**src/rtl/vga_pkg.sv**
```systemverilog
// vga_pkg: shared definitions for the VGA palette path.
//   RGB_W        - pixel colour width, packed {R[23:16], G[15:8], B[7:0]}
//   clr_idx_t    - named indices of the sixteen standard text-mode colours
//   DEFAULT_PAL  - reset contents of palette entries 0..15
//   default_rgb  - reset value for any palette entry (0 above entry 15)
package vga_pkg;

  localparam int RGB_W        = 24;
  localparam int PAL_DEFAULTS = 16;

  typedef logic [RGB_W-1:0] rgb_t;

  typedef enum logic [3:0] {
    CLR_BLACK, CLR_BLUE, CLR_GREEN, CLR_CYAN,
    CLR_RED, CLR_MAGENTA, CLR_BROWN, CLR_LIGHT_GRAY,
    CLR_DARK_GRAY, CLR_BRIGHT_BLUE, CLR_BRIGHT_GREEN, CLR_BRIGHT_CYAN,
    CLR_BRIGHT_RED, CLR_BRIGHT_MAGENTA, CLR_YELLOW, CLR_WHITE
  } clr_idx_t;

  localparam rgb_t DEFAULT_PAL [PAL_DEFAULTS] = '{
    24'h000000, 24'h0000AA, 24'h00AA00, 24'h00AAAA,
    24'hAA0000, 24'hAA00AA, 24'hAA5500, 24'hAAAAAA,
    24'h555555, 24'h5555FF, 24'h55FF55, 24'h55FFFF,
    24'hFF5555, 24'hFF55FF, 24'hFFFF55, 24'hFFFFFF
  };

  function automatic rgb_t default_rgb(input int idx);
    if (idx >= 0 && idx < PAL_DEFAULTS) return DEFAULT_PAL[idx[3:0]];
    return '0;
  endfunction

endpackage

```
**src/rtl/vga_blink_timer.sv**
```systemverilog
// vga_blink_timer: frame-based blink phase generator.
//   clk          - pixel clock
//   rst          - asynchronous active-high reset
//   frame_start  - one-cycle pulse per frame
//   blink_phase  - toggles every BLINK_FRAMES frames; 1 = blinking fg shows bg
// Only instantiated when VGA_PALETTE_BLINK_EN is defined.
module vga_blink_timer #(
  parameter int BLINK_FRAMES = 16
) (
  input  logic clk,
  input  logic rst,
  input  logic frame_start,
  output logic blink_phase
);

  localparam int CNT_W = (BLINK_FRAMES > 2) ? $clog2(BLINK_FRAMES) : 1;
  localparam logic [CNT_W-1:0] LAST_FRAME = CNT_W'(BLINK_FRAMES - 1);

  logic [CNT_W-1:0] frame_cnt;
  logic             wrap;

  assign wrap = frame_start && (frame_cnt == LAST_FRAME);

  always_ff @(posedge clk or posedge rst) begin
    if (rst) begin
      frame_cnt   <= '0;
      blink_phase <= 1'b0;
    end else if (frame_start) begin
      frame_cnt <= wrap ? '0 : frame_cnt + 1'b1;
      if (wrap) blink_phase <= ~blink_phase;
    end
  end

endmodule

```
**src/rtl/vga_palette_lut.sv**
```systemverilog
// vga_palette_lut: two-stage programmable palette lookup.
//   clk, rst               - pixel clock, async active-high reset
//   pal_we/waddr/wdata     - palette entry write port
//   in_valid, in_de        - pixel qualifier and display enable
//   in_fb, in_fg, in_bg    - fg/bg select and colour indices
//   in_blink, frame_start  - blink attribute and frame pulse
//   out_valid, out_de      - inputs delayed by two clocks
//   out_rgb                - palette colour, 0 outside the active area
// Build option VGA_PALETTE_BLINK_EN: when defined, the blink timer is built
// and in_blink is honoured; otherwise blink is permanently off.
module vga_palette_lut
  import vga_pkg::*;
#(
  parameter int IDX_W        = 4,
  parameter int BLINK_FRAMES = 16
) (
  input  logic             clk,
  input  logic             rst,
  input  logic             pal_we,
  input  logic [IDX_W-1:0] pal_waddr,
  input  logic [23:0]      pal_wdata,
  input  logic             in_valid,
  input  logic             in_de,
  input  logic             in_fb,
  input  logic [IDX_W-1:0] in_fg,
  input  logic [IDX_W-1:0] in_bg,
  input  logic             in_blink,
  input  logic             frame_start,
  output logic             out_valid,
  output logic             out_de,
  output logic [23:0]      out_rgb
);

  localparam int PAL_N = 1 << IDX_W;

  rgb_t             pal [PAL_N];
  rgb_t             rd_rgb;
  logic             blink_phase;
  logic             blank_fg;
  logic [IDX_W-1:0] idx1;
  logic             valid1;
  logic             de1;

`ifdef VGA_PALETTE_BLINK_EN
  vga_blink_timer #(
    .BLINK_FRAMES(BLINK_FRAMES)
  ) u_blink_timer (
    .clk        (clk),
    .rst        (rst),
    .frame_start(frame_start),
    .blink_phase(blink_phase)
  );
`else
  localparam int unused_blink_frames = BLINK_FRAMES;
  logic unused_frame_start;
  assign unused_frame_start = frame_start;
  assign blink_phase        = 1'b0;
`endif

  assign blank_fg = in_blink && blink_phase;

  // Stage 1: pick the colour index.
  always_ff @(posedge clk or posedge rst) begin
    if (rst) begin
      idx1   <= '0;
      valid1 <= 1'b0;
      de1    <= 1'b0;
    end else begin
      idx1   <= (in_fb && !blank_fg) ? in_fg : in_bg;
      valid1 <= in_valid;
      de1    <= in_de;
    end
  end

  // Palette register file. Flops rather than RAM so reset restores defaults.
  always_ff @(posedge clk or posedge rst) begin
    if (rst) begin
      for (int i = 0; i < PAL_N; i++) pal[i] <= default_rgb(i);
    end else begin
      for (int i = 0; i < PAL_N; i++) begin
        if (pal_we && (pal_waddr == IDX_W'(i))) pal[i] <= pal_wdata;
      end
    end
  end

  // Write-first: a write landing on the entry being read wins this cycle.
  assign rd_rgb = (pal_we && (pal_waddr == idx1)) ? pal_wdata : pal[idx1];

  // Stage 2: lookup and blanking.
  always_ff @(posedge clk or posedge rst) begin
    if (rst) begin
      out_valid <= 1'b0;
      out_de    <= 1'b0;
      out_rgb   <= '0;
    end else begin
      out_valid <= valid1;
      out_de    <= de1;
      out_rgb   <= de1 ? rd_rgb : '0;
    end
  end

endmodule

```
**config.mk**
```make
export PLATFORM = asap7
export DESIGN_NAME = vga_palette_lut
export DESIGN_NICKNAME = d
export VERILOG_FILES = /design/src/rtl/vga_pkg.sv /design/src/rtl/vga_blink_timer.sv /design/src/rtl/vga_palette_lut.sv
export SDC_FILE = /design/constraint.sdc
export NUM_CORES = 1
export LEC_CHECK = 0
export ABC_AREA = 0
export BUFFER_PORTS_ARGS = -buffer_cell BUFx4_ASAP7_75t_R
export CAP_MARGIN = 10
export CORE_ASPECT_RATIO = 1.75
export CORE_MARGIN = 1.2
export CORE_UTILIZATION = 40
export CORNER = TC
export CTS_CLUSTER_SIZE = 8
export DETAILED_ROUTE_END_ITERATION = 12
export PLACE_DENSITY_LB_ADDON = 0.1
export SLEW_MARGIN = 0
export SYNTH_ARGS = -nofsm -noshare
export SYNTH_HDL_FRONTEND = slang
export SYNTH_HIERARCHICAL = 1
export SYNTH_MINIMUM_KEEP_SIZE = 0
export SYNTH_SLANG_ARGS = --single-unit
```
**constraint.sdc**
```tcl
# times in ps, capacitances in fF
create_clock -name clk -period 3550 [get_ports clk]
set_input_delay 887.5 -clock clk [delete_from_list [all_inputs] [get_ports clk]]
set_output_delay 887.5 -clock clk [all_outputs]
set_load 1 [all_outputs]
```
; Yosys cells after proc, flatten, opt, wreduce, memory -nomap -nowiden
; Cells that the tools add are included.
[op_classes]
magnitude_cmp = 1
eq_ne = 16
mux = 6
bitwise_logic = 1
reduce_logical = 18
[ops]
columns = operator, n
row1 = 24-bit binary-select mux with 4-bit select, 1
row2 = 24-bit 2-to-1 mux, 4
row3 = "4-bit == test, second input constant", 8
row4 = 1-bit logical AND, 17
row5 = "4-bit by 3-bit == test with 1-bit output, second input constant", 4
row6 = "4-bit by 2-bit == test with 1-bit output, second input constant", 2
row7 = "5-bit >= comparator, second input constant", 1
row8 = 4-bit NOT with 5-bit output, 1
row9 = "4-bit by 1-bit == test with 1-bit output, second input constant", 1
row10 = 4-bit == test, 1
row11 = 4-bit zero test, 1
row12 = 4-bit 2-to-1 mux, 1
[word_totals]
ff_bits = 416
in_bits = 44
out_inout_bits = 26
elab_cells = 64

; Logic depth before layout (Yosys ltp)
; Gate-level depths: netlist of run 1.
[logic_depth]
word_depth = 6
depth_mapped = 8
depth_no_buf = 5

; Worst setup path after synthesis of run 1
; Ideal clock, no wire load.
[synth_path]
path_kind = input -> register
from = in pal_waddr[2]
to = reg out_rgb[21]
setup_time_ps = 28.5
t_arrival_ps = 1054.2
required_ps = 3521.5
path_slack_ps = 2467.3
cell_stages = 7
path_buffers = 2
cell_sequence = BUFx4f XNOR2x1 OR3x1 OR2x6 BUFx4f OA21x2 AOI221x1
[synth_via]
elab_chain_len = 4
[synth_rtl]
columns = item, line
row1 = "start, declared", vga_palette_lut.sv:20  ; input logic [IDX_W-1:0] pal_waddr,
row2 = 4-bit == test, vga_palette_lut.sv:87  ; assign rd_rgb = (pal_we && (pal_waddr == idx1)) ? pal_wdata : pal[idx1];
row3 = 1-bit logical AND, vga_palette_lut.sv:87
row4 = 24-bit 2-to-1 mux, vga_palette_lut.sv:87
row5 = 24-bit 2-to-1 mux, vga_palette_lut.sv:98  ; out_rgb <= de1 ? rd_rgb : '0;
row6 = "end signal, assigned", vga_palette_lut.sv:98
row7 = "end, declared", vga_palette_lut.sv:31  ; output logic [23:0] out_rgb
; No other way between the ends.
; A chain may end at the register's enable or synchronous reset.

==> results_dict.tcl, run 1 <==
set metrics [dict create \
    clock_path_buffers 3 \
    synth.most_common_cell "NAND2x1" \
    cts_resized 0 \
    firstDrtPassIters 4 \
    end_kind "async pin" \
    start_util_pct 40.6 \
    max-cap-violations 0 \
    cts_setup_buffers 0 \
    worstPathArrival_ps 1251 \
    cts_made_buffers 57 \
    num_rows 135 \
    rrSetupSlack_ps 3060 \
    seq_area_frac_synth_pct 50.9 \
    syn_inst 2025 \
    grt-ovfl-total 0 \
    cp.required_ps 3622 \
    cp-start-kind "input port" \
    synth_area_leader_cell "DFFASRHQNx1" \
    worst_clock_skew_ps 13.2 \
    vias 20500 \
    status "complete, no violations" \
    dp_hpwl_um 3960 \
    area_delta_synth_final_pct 12.8 \
    synth_flop_cell "DFFASRHQNx1" \
    die_w_um 23.4 \
    place.gp.congestion 0.545 \
    hold_viol 0 \
    grt_max_degree 102 \
    fin_util_pct 45.8 \
    cts_root_buffer "BUFx8" \
    grt_pass1_wl_um 11300 \
    route.layer.m2.wl_um 2720 \
    route.detailed.drc 0 \
    timing.final.crit_share_pct 33.2 \
    netlist_area_um2 310 \
    ys_seq_elements 416 \
    core_region_area_um2 764 \
    relSlewSlack_pct 13.8 \
    cts_tree "built" \
    synth.area.top_cells "DFFASRHQNx1, NAND2x1, OA21x2, AND2x2, AO21x1" \
    avgRoutedWirePerCell_um 2.80 \
    first_iter_violations 418 \
    clkSinkCount 416 \
    io_buffers 67 \
    cts_hold_buffers 0 \
    power_density_nw_per_um2 1300 \
    report.final.slew_viol_count 0 \
    synth_top_area_share_pct 50.9 \
    htreeDepth 2 \
    tightest_slew_ps 276 \
    crit_type "input port to async pin" \
    dieArea_um2 919 \
    vias_per_cell 7.63 \
    max_freq_ghz 0.849 \
    finalWirelength_um 7520 \
    rsz0062_at_grt "false" \
    post-route-min-period_ps 1178 \
    setup_viol 0 \
    diodes 0 \
    clk_latency_ps 110 \
    io_pins 70 \
    worstPathMaxFanout 76 \
    die_h_um 39.2 \
    grt_use_total_pct 9.78 \
    drive_above_1_share_pct 30.0 \
    dr_wl_m3_um 4020 \
    m4_length_um 585 \
    final_antenna_net_count 0 \
    setup_tns_ps 0 \
    ir_drop_uv 600 \
    synth.distinct_cells 25 \
    hp-class "register to register" \
    p_leak_nw 237 \
    clkTransAtPathRegs_ps 11 \
    ys_warn_count 32 \
    grt_pass1_vias 19000 \
    fin_nets 2460 \
    postSynthAreaPerCell_um2 0.153 \
    synth_commonest_cells "NAND2x1, DFFASRHQNx1, OA21x2" \
    synthArstFlopShare_pct 100 \
]
## layout by cell type (no fill, tap or decap), types with 3 or more instances in the layout
cell type    count
AOI221x1        24
BUFx4           67
OR5x1            4
OA21x2         408
BUFx3           26
BUFx6f           3
DFFASRHQNx1    416
AO22x1          24
AO21x1         101
XNOR2x1          3
AO221x1         24
AO33x2          48
TIEHIx1        416
AND2x2         109
OAI21x1         25
NAND2x1        584
INVx1           59
OR4x1            5
BUFx8            5
BUFx16f         52
## worst paths after layout
check | from | to | cells after the start
hold reg to reg | valid1 | out_valid | 1
max in group clk | pal_waddr[0] | pal[39] | 6
min in group asynchronous | rst | out_valid | 2
setup reg to reg | idx1[0] | out_rgb[4] | 7
hold / removal | valid1 | out_valid | 1
setup / recovery | rst | pal[94] | 4
## critical path: stages
cell and delay (ps):
BUFx4 24, INVx4 55, BUFx3 102, BUFx3 111
## per-stage QoR
stage	hold WS [ps]	instance area, um^2	worst slack [ps]	total power, mW	std cells
final	47.8	350	2372	0.455	2687
after global placement	47.8	331	2280	0.288	2627
after global routing	51.4	350	2352	0.469	2687
after CTS	47.9	350	2387	0.456	2687
after floorplan	46.6	328	756	0.280	2440
after detailed placement	47.9	331	2282	0.290	2627
## logic make-up after synthesis
family | synth area share, %
simple gates | 20.1
compound gates | 23.2
flops | 50.9
buf+inv | 5.58
xor+xnor | 0.169
other cells | 0.0141
## layer usage
| metal | track usage (%) | vias to the layer above |
|---|---|---|
| M5 | 1.97 | 2 |
| M1 | - | 7139 |
| M7 | 0 | - |
| M6 | 0 | 0 |
| M4 | 2.02 | 143 |
| M2 | 21.5 | 12200 |
| M3 | 21.9 | 1050 |
## power breakdown
group	internal (mW)	switching [mW]
clock network	0.106	0.0608
registers	0.166	0.0217
logic	0.0573	0.0428
total	0.329	0.125
## layout make-up
type / count / area [um^2]
sequential: 416 / 158
multi-input combinational: 1367 / 135
clock inverter: 3 / 0.904
inverter: 62 / 2.83
tie: 416 / 18.2
clock buffer: 57 / 17.6
fill: 3768 / 414
tap: 270 / 7.87
timing repair buffer: 96 / 9.55
## registers in the layout, summed over array words and instances (netlist names)
signal and count:
valid1 1, out_valid 1, idx1 4, pal 384
de1 1, out_rgb 24, out_de 1
No activity file was read; power rests on OpenSTA's default activity.
==> run 2: changes to the inputs <==
clock period = 1235 ps   (was 3550 ps; I/O delays follow)
==> results_dict.tcl, run 2 (synthesized netlist as in run 1, its figures left out) <==
set metrics [dict create \
    status "complete, no violations" \
    holdPathStages 1 \
    crit_chain "BUFx4, NAND2x1, OR4x1, BUFx3, NAND2x1, OA21x2" \
    crit_family "simple AND/OR/NAND/NOR gates" \
    end_kind "register" \
    num_rows 135 \
    num-fill-cells 3794 \
    final_cell_mix "NAND2x1, DFFASRHQNx1, TIEHIx1, OA21x2, AND2x2" \
    firstDrtPassIters 4 \
    final_common_cell "NAND2x1" \
    avgRoutedWirePerCell_um 2.79 \
    clk_latency_ps 104 \
    hold_viol 0 \
    first_iter_violations 441 \
    dieArea_um2 919 \
    grt_pass1_wl_um 11200 \
    cts_root_buffer "BUFx8" \
    grt_pass1_vias 18800 \
    cts_made_buffers 57 \
    place_area_um2 331 \
    grt_max_degree 103 \
    clkSinkCount 416 \
    p_leak_nw 238 \
    cp.required_ps 1312 \
    regMostFlops "pal" \
    crit_buf_inv 2 \
    grt_use_m4_pct 1.79 \
    crit_path_top_delay_cell "OR4x1" \
    worstRegToRegCells 7 \
    grt_use_total_pct 9.67 \
    route.detailed.drc 0 \
    area_delta_synth_final_pct 12.8 \
    fin_util_pct 45.8 \
    cts_tree "built" \
    io_pins 70 \
    place.gp.congestion 0.543 \
    post-route-min-period_ps 552 \
    die_w_um 23.4 \
    finalHoldWorstSlack_ps 48.0 \
    vias 20600 \
    finalInstanceArea_um2 350 \
    cts_hold_buffers 0 \
    m2_usage_pct 21.9 \
    cpMostUsedCell "NAND2x1" \
    drive_above_1_share_pct 30.0 \
    worst_clock_skew_ps 10.5 \
    htreeDepth 2 \
    core_region_area_um2 764 \
    fin_nets 2459 \
    regArea_um2 158 \
    cp-start-kind "input port" \
    report.final.slew_viol_count 0 \
    relSlewSlack_pct 21.3 \
    ir_drop_uv 1360 \
    io_buffers 67 \
    dp_hpwl_um 4030 \
    clkTransAtPathRegs_ps 11 \
    power_density_nw_per_um2 3740 \
    finalWirelength_um 7500 \
    hp-class "register to register" \
    grt-ovfl-total 0 \
    timing.final.crit_share_pct 44.7 \
    setup_tns_ps 0 \
    reg_top3 "pal: 384 flops, out_rgb: 24 flops, idx1: 4 flops" \
    cts_resized 0 \
    cp.depth 6 \
    largest_register_ffs 384 \
    grt_most_used_layer "M2" \
    max_freq_ghz 1.81 \
    power_mw 1.31 \
    start_util_pct 40.6 \
    crit_type "input port to register" \
    vias_per_cell 7.68 \
    tightest_slew_ps 252 \
    diodes 0 \
    use_m3_pct 21.5 \
    rsz0062_at_grt "false" \
    worstPathArrival_ps 629 \
    multi_input_area_um2 135 \
    clock_path_buffers 3 \
    cts_setup_buffers 0 \
    max_stage_delay_ps 120 \
    max-cap-violations 0 \
    worstPathMaxFanout 26 \
    setup_viol 0 \
    final_antenna_net_count 0 \
    die_h_um 39.2 \
]
## run 2: through the flow
step / instances / worst slack [ps]
2_1_floorplan: 2440 / 286
3_3_place_gp: 2626 / 596
3_5_place_dp: 2626 / 593
4_1_cts: 2686 / 699
5_1_grt: 2686 / 686
6_report: 2686 / 683
## run 2: path summary, 6_finish.rpt
kind	endpoint	from	slack, ps
max in group asynchronous	pal[337]	rst	725
min in group asynchronous	pal[351]	rst	234
hold / removal	out_valid	valid1	48
hold reg to reg	out_valid	valid1	48
setup / recovery	pal[277]	pal_waddr[2]	683
setup reg to reg	out_rgb[2]	idx1[0]	751
## run 2: power breakdown
group / leakage [nW] / switching, mW / internal, mW / total [mW]
sequential: 79.7 / 0.0627 / 0.478 / 0.541
combinational: 129 / 0.123 / 0.165 / 0.288
clock: 29.0 / 0.169 / 0.311 / 0.480
total: 238 / 0.355 / 0.954 / 1.31
## run 2: final cells by class
class	count	share of cell area [%]
inverters	62	0.838
multi-input cells	1367	38.6
repair buffers	95	2.74
well taps	270	2.25
tie cells	416	5.21
clock buffers	59	5.21
clock inverters	1	0.0417
flip-flops and latches	416	45.1
## run 2: routing by layer
layer | up-vias | wire, um
M5 | 0 | 139
M3 | 1023 | 4000
M7 | - | 0
M1 | 7136 | -
M6 | 0 | 0
M2 | 12300 | 2770
M4 | 132 | 595
==> run 3: changes to the inputs <==
clock period = 530 ps   (was 1235 ps; I/O delays follow)
==> results_dict.tcl, run 3 (synthesized netlist as in run 1, its figures left out) <==
set metrics [dict create \
    worstRegToRegCells 7 \
    finalHoldWorstSlack_ps 38.2 \
    drive_above_1_share_pct 30.6 \
    grt_pass1_vias 18900 \
    core_region_area_um2 764 \
    grt_max_degree 101 \
    power_density_nw_per_um2 8680 \
    dp_hpwl_um 4260 \
    timing.final.crit_share_pct 74.4 \
    max_freq_ghz 2.54 \
    tightest_slew_ps 269 \
    area_delta_synth_final_pct 13.6 \
    hold_viol 0 \
    hp-class "input port to register" \
    finalWirelength_um 7550 \
    dp.cells 2646 \
    clock_path_buffers 3 \
    cts_setup_buffers 0 \
    finalInstanceArea_um2 352 \
    crit_type "register to register" \
    firstDrtPassIters 4 \
    p_leak_nw 244 \
    place_area_um2 334 \
    route.layer.m2.wl_um 2780 \
    vias_per_cell 7.63 \
    place_ws_ps 122 \
    post-route-min-period_ps 394 \
    m4_length_um 642 \
    cp-start-kind "register" \
    diodes 0 \
    cts_hold_buffers 0 \
    avgRoutedWirePerCell_um 2.79 \
    grt_use_total_pct 9.76 \
    r2r_start "idx1[0]" \
    final_common_cell "NAND2x1" \
    largest_register_ffs 384 \
    start_util_pct 40.6 \
    cts_resized 0 \
    rrSetupSlack_ps 136 \
    setup_viol 0 \
    power_mw 3.06 \
    final_cells 2706 \
    cp-startpoint "idx1[0]" \
    worstPathMaxFanout 100 \
    die_w_um 23.4 \
    status "complete, no violations" \
    clkSinkCount 416 \
    worstReg2RegEnd "out_rgb[12]" \
    first_iter_violations 462 \
    final_cell_mix "NAND2x1, DFFASRHQNx1, TIEHIx1, OA21x2, AND2x2" \
    max-cap-violations 0 \
    route.detailed.drc 0 \
    reg_top3 "pal: 384 flops, out_rgb: 24 flops, idx1: 4 flops" \
    dr_wl_m3_um 3960 \
    cts_made_buffers 57 \
    cp.required_ps 602 \
    num-fill-cells 3739 \
    ir_drop_uv 3420 \
    io_buffers 67 \
    cts_root_buffer "BUFx8" \
    report.final.slew_viol_count 0 \
    end_kind "register" \
    worstPathArrival_ps 466 \
    regMostFlops "pal" \
    num_rows 135 \
    dieArea_um2 919 \
    grt-ovfl-total 0 \
    vias 20600 \
    place.gp.congestion 0.542 \
    crit_path_end "out_rgb[12]" \
    setup_tns_ps 0 \
    setup_slack_ps 136 \
    final_antenna_net_count 0 \
    fin_util_pct 46.1 \
    htreeDepth 2 \
    cts_tree "built" \
    die_h_um 39.2 \
    fin_nets 2479 \
    io_pins 70 \
    grt_pass1_wl_um 11300 \
    relSlewSlack_pct 16.0 \
    rsz0062_at_grt "false" \
    clk_latency_ps 104 \
    clkTransAtPathRegs_ps 11 \
    worst_clock_skew_ps 11.0 \
]
[run 3: cell types whose count changed in the layout (fill, tap and decap cells not counted)]
cell    previous run  this run
INVx11             1         0
BUFx10             0         3
BUFx3             23        32
BUFx6f             5        13
INVx13             0         1
[run 3: area by class of cell]
class | count | area [um^2] | share of cell area (%)
Clock buffer | 59 | 18.2 | 5.17
Inverter | 62 | 2.96 | 0.841
Sequential cell | 416 | 158 | 44.8
Clock inverter | 1 | 0.146 | 0.0414
Timing Repair Buffer | 115 | 12.1 | 3.45
Tie cell | 416 | 18.2 | 5.17
Tap cell | 270 | 7.87 | 2.24
Multi-Input combinational cell | 1367 | 135 | 38.3
[run 3: power breakdown]
group	switching, mW	total [mW]	internal (mW)	leakage (nW)
registers	0.147	1.26	1.11	79.7
clock network	0.397	1.12	0.725	29.0
logic	0.288	0.675	0.386	135
total	0.832	3.06	2.22	244
[run 3: metal layers]
| metal | global-route usage (%) | part of all wire [%] | up-vias |
|---|---|---|---|
| M2 | 22.3 | 37 | 12200 |
| M3 | 21.5 | 53 | 1151 |
| M5 | 1.64 | 2.1 | 0 |
| M7 | 0 | 0 | - |
| M6 | 0 | 0 | 0 |
| M1 | - | - | 7176 |
| M4 | 1.86 | 8.5 | 147 |
[run 3: worst max-delay path: stages (launching register included)]
cell and delay [ps]:
DFFASRHQNx1 65, BUFx6f 65, INVx3 18, BUFx6f 57
AO21x1 42, AO221x1 31, OA21x2 26, AOI221x1 28
[run 3: how the worst min path moves through the flow]
stage	from	endpoint	slack, ps	depth (start not counted)
after floorplan	valid1	out_valid	47	1
after global placement	valid1	out_valid	48	1
after detailed placement	valid1	out_valid	48	1
after CTS	in_de	de1	29	1
after global routing	in_de	de1	29	1
final	in_de	de1	38	1
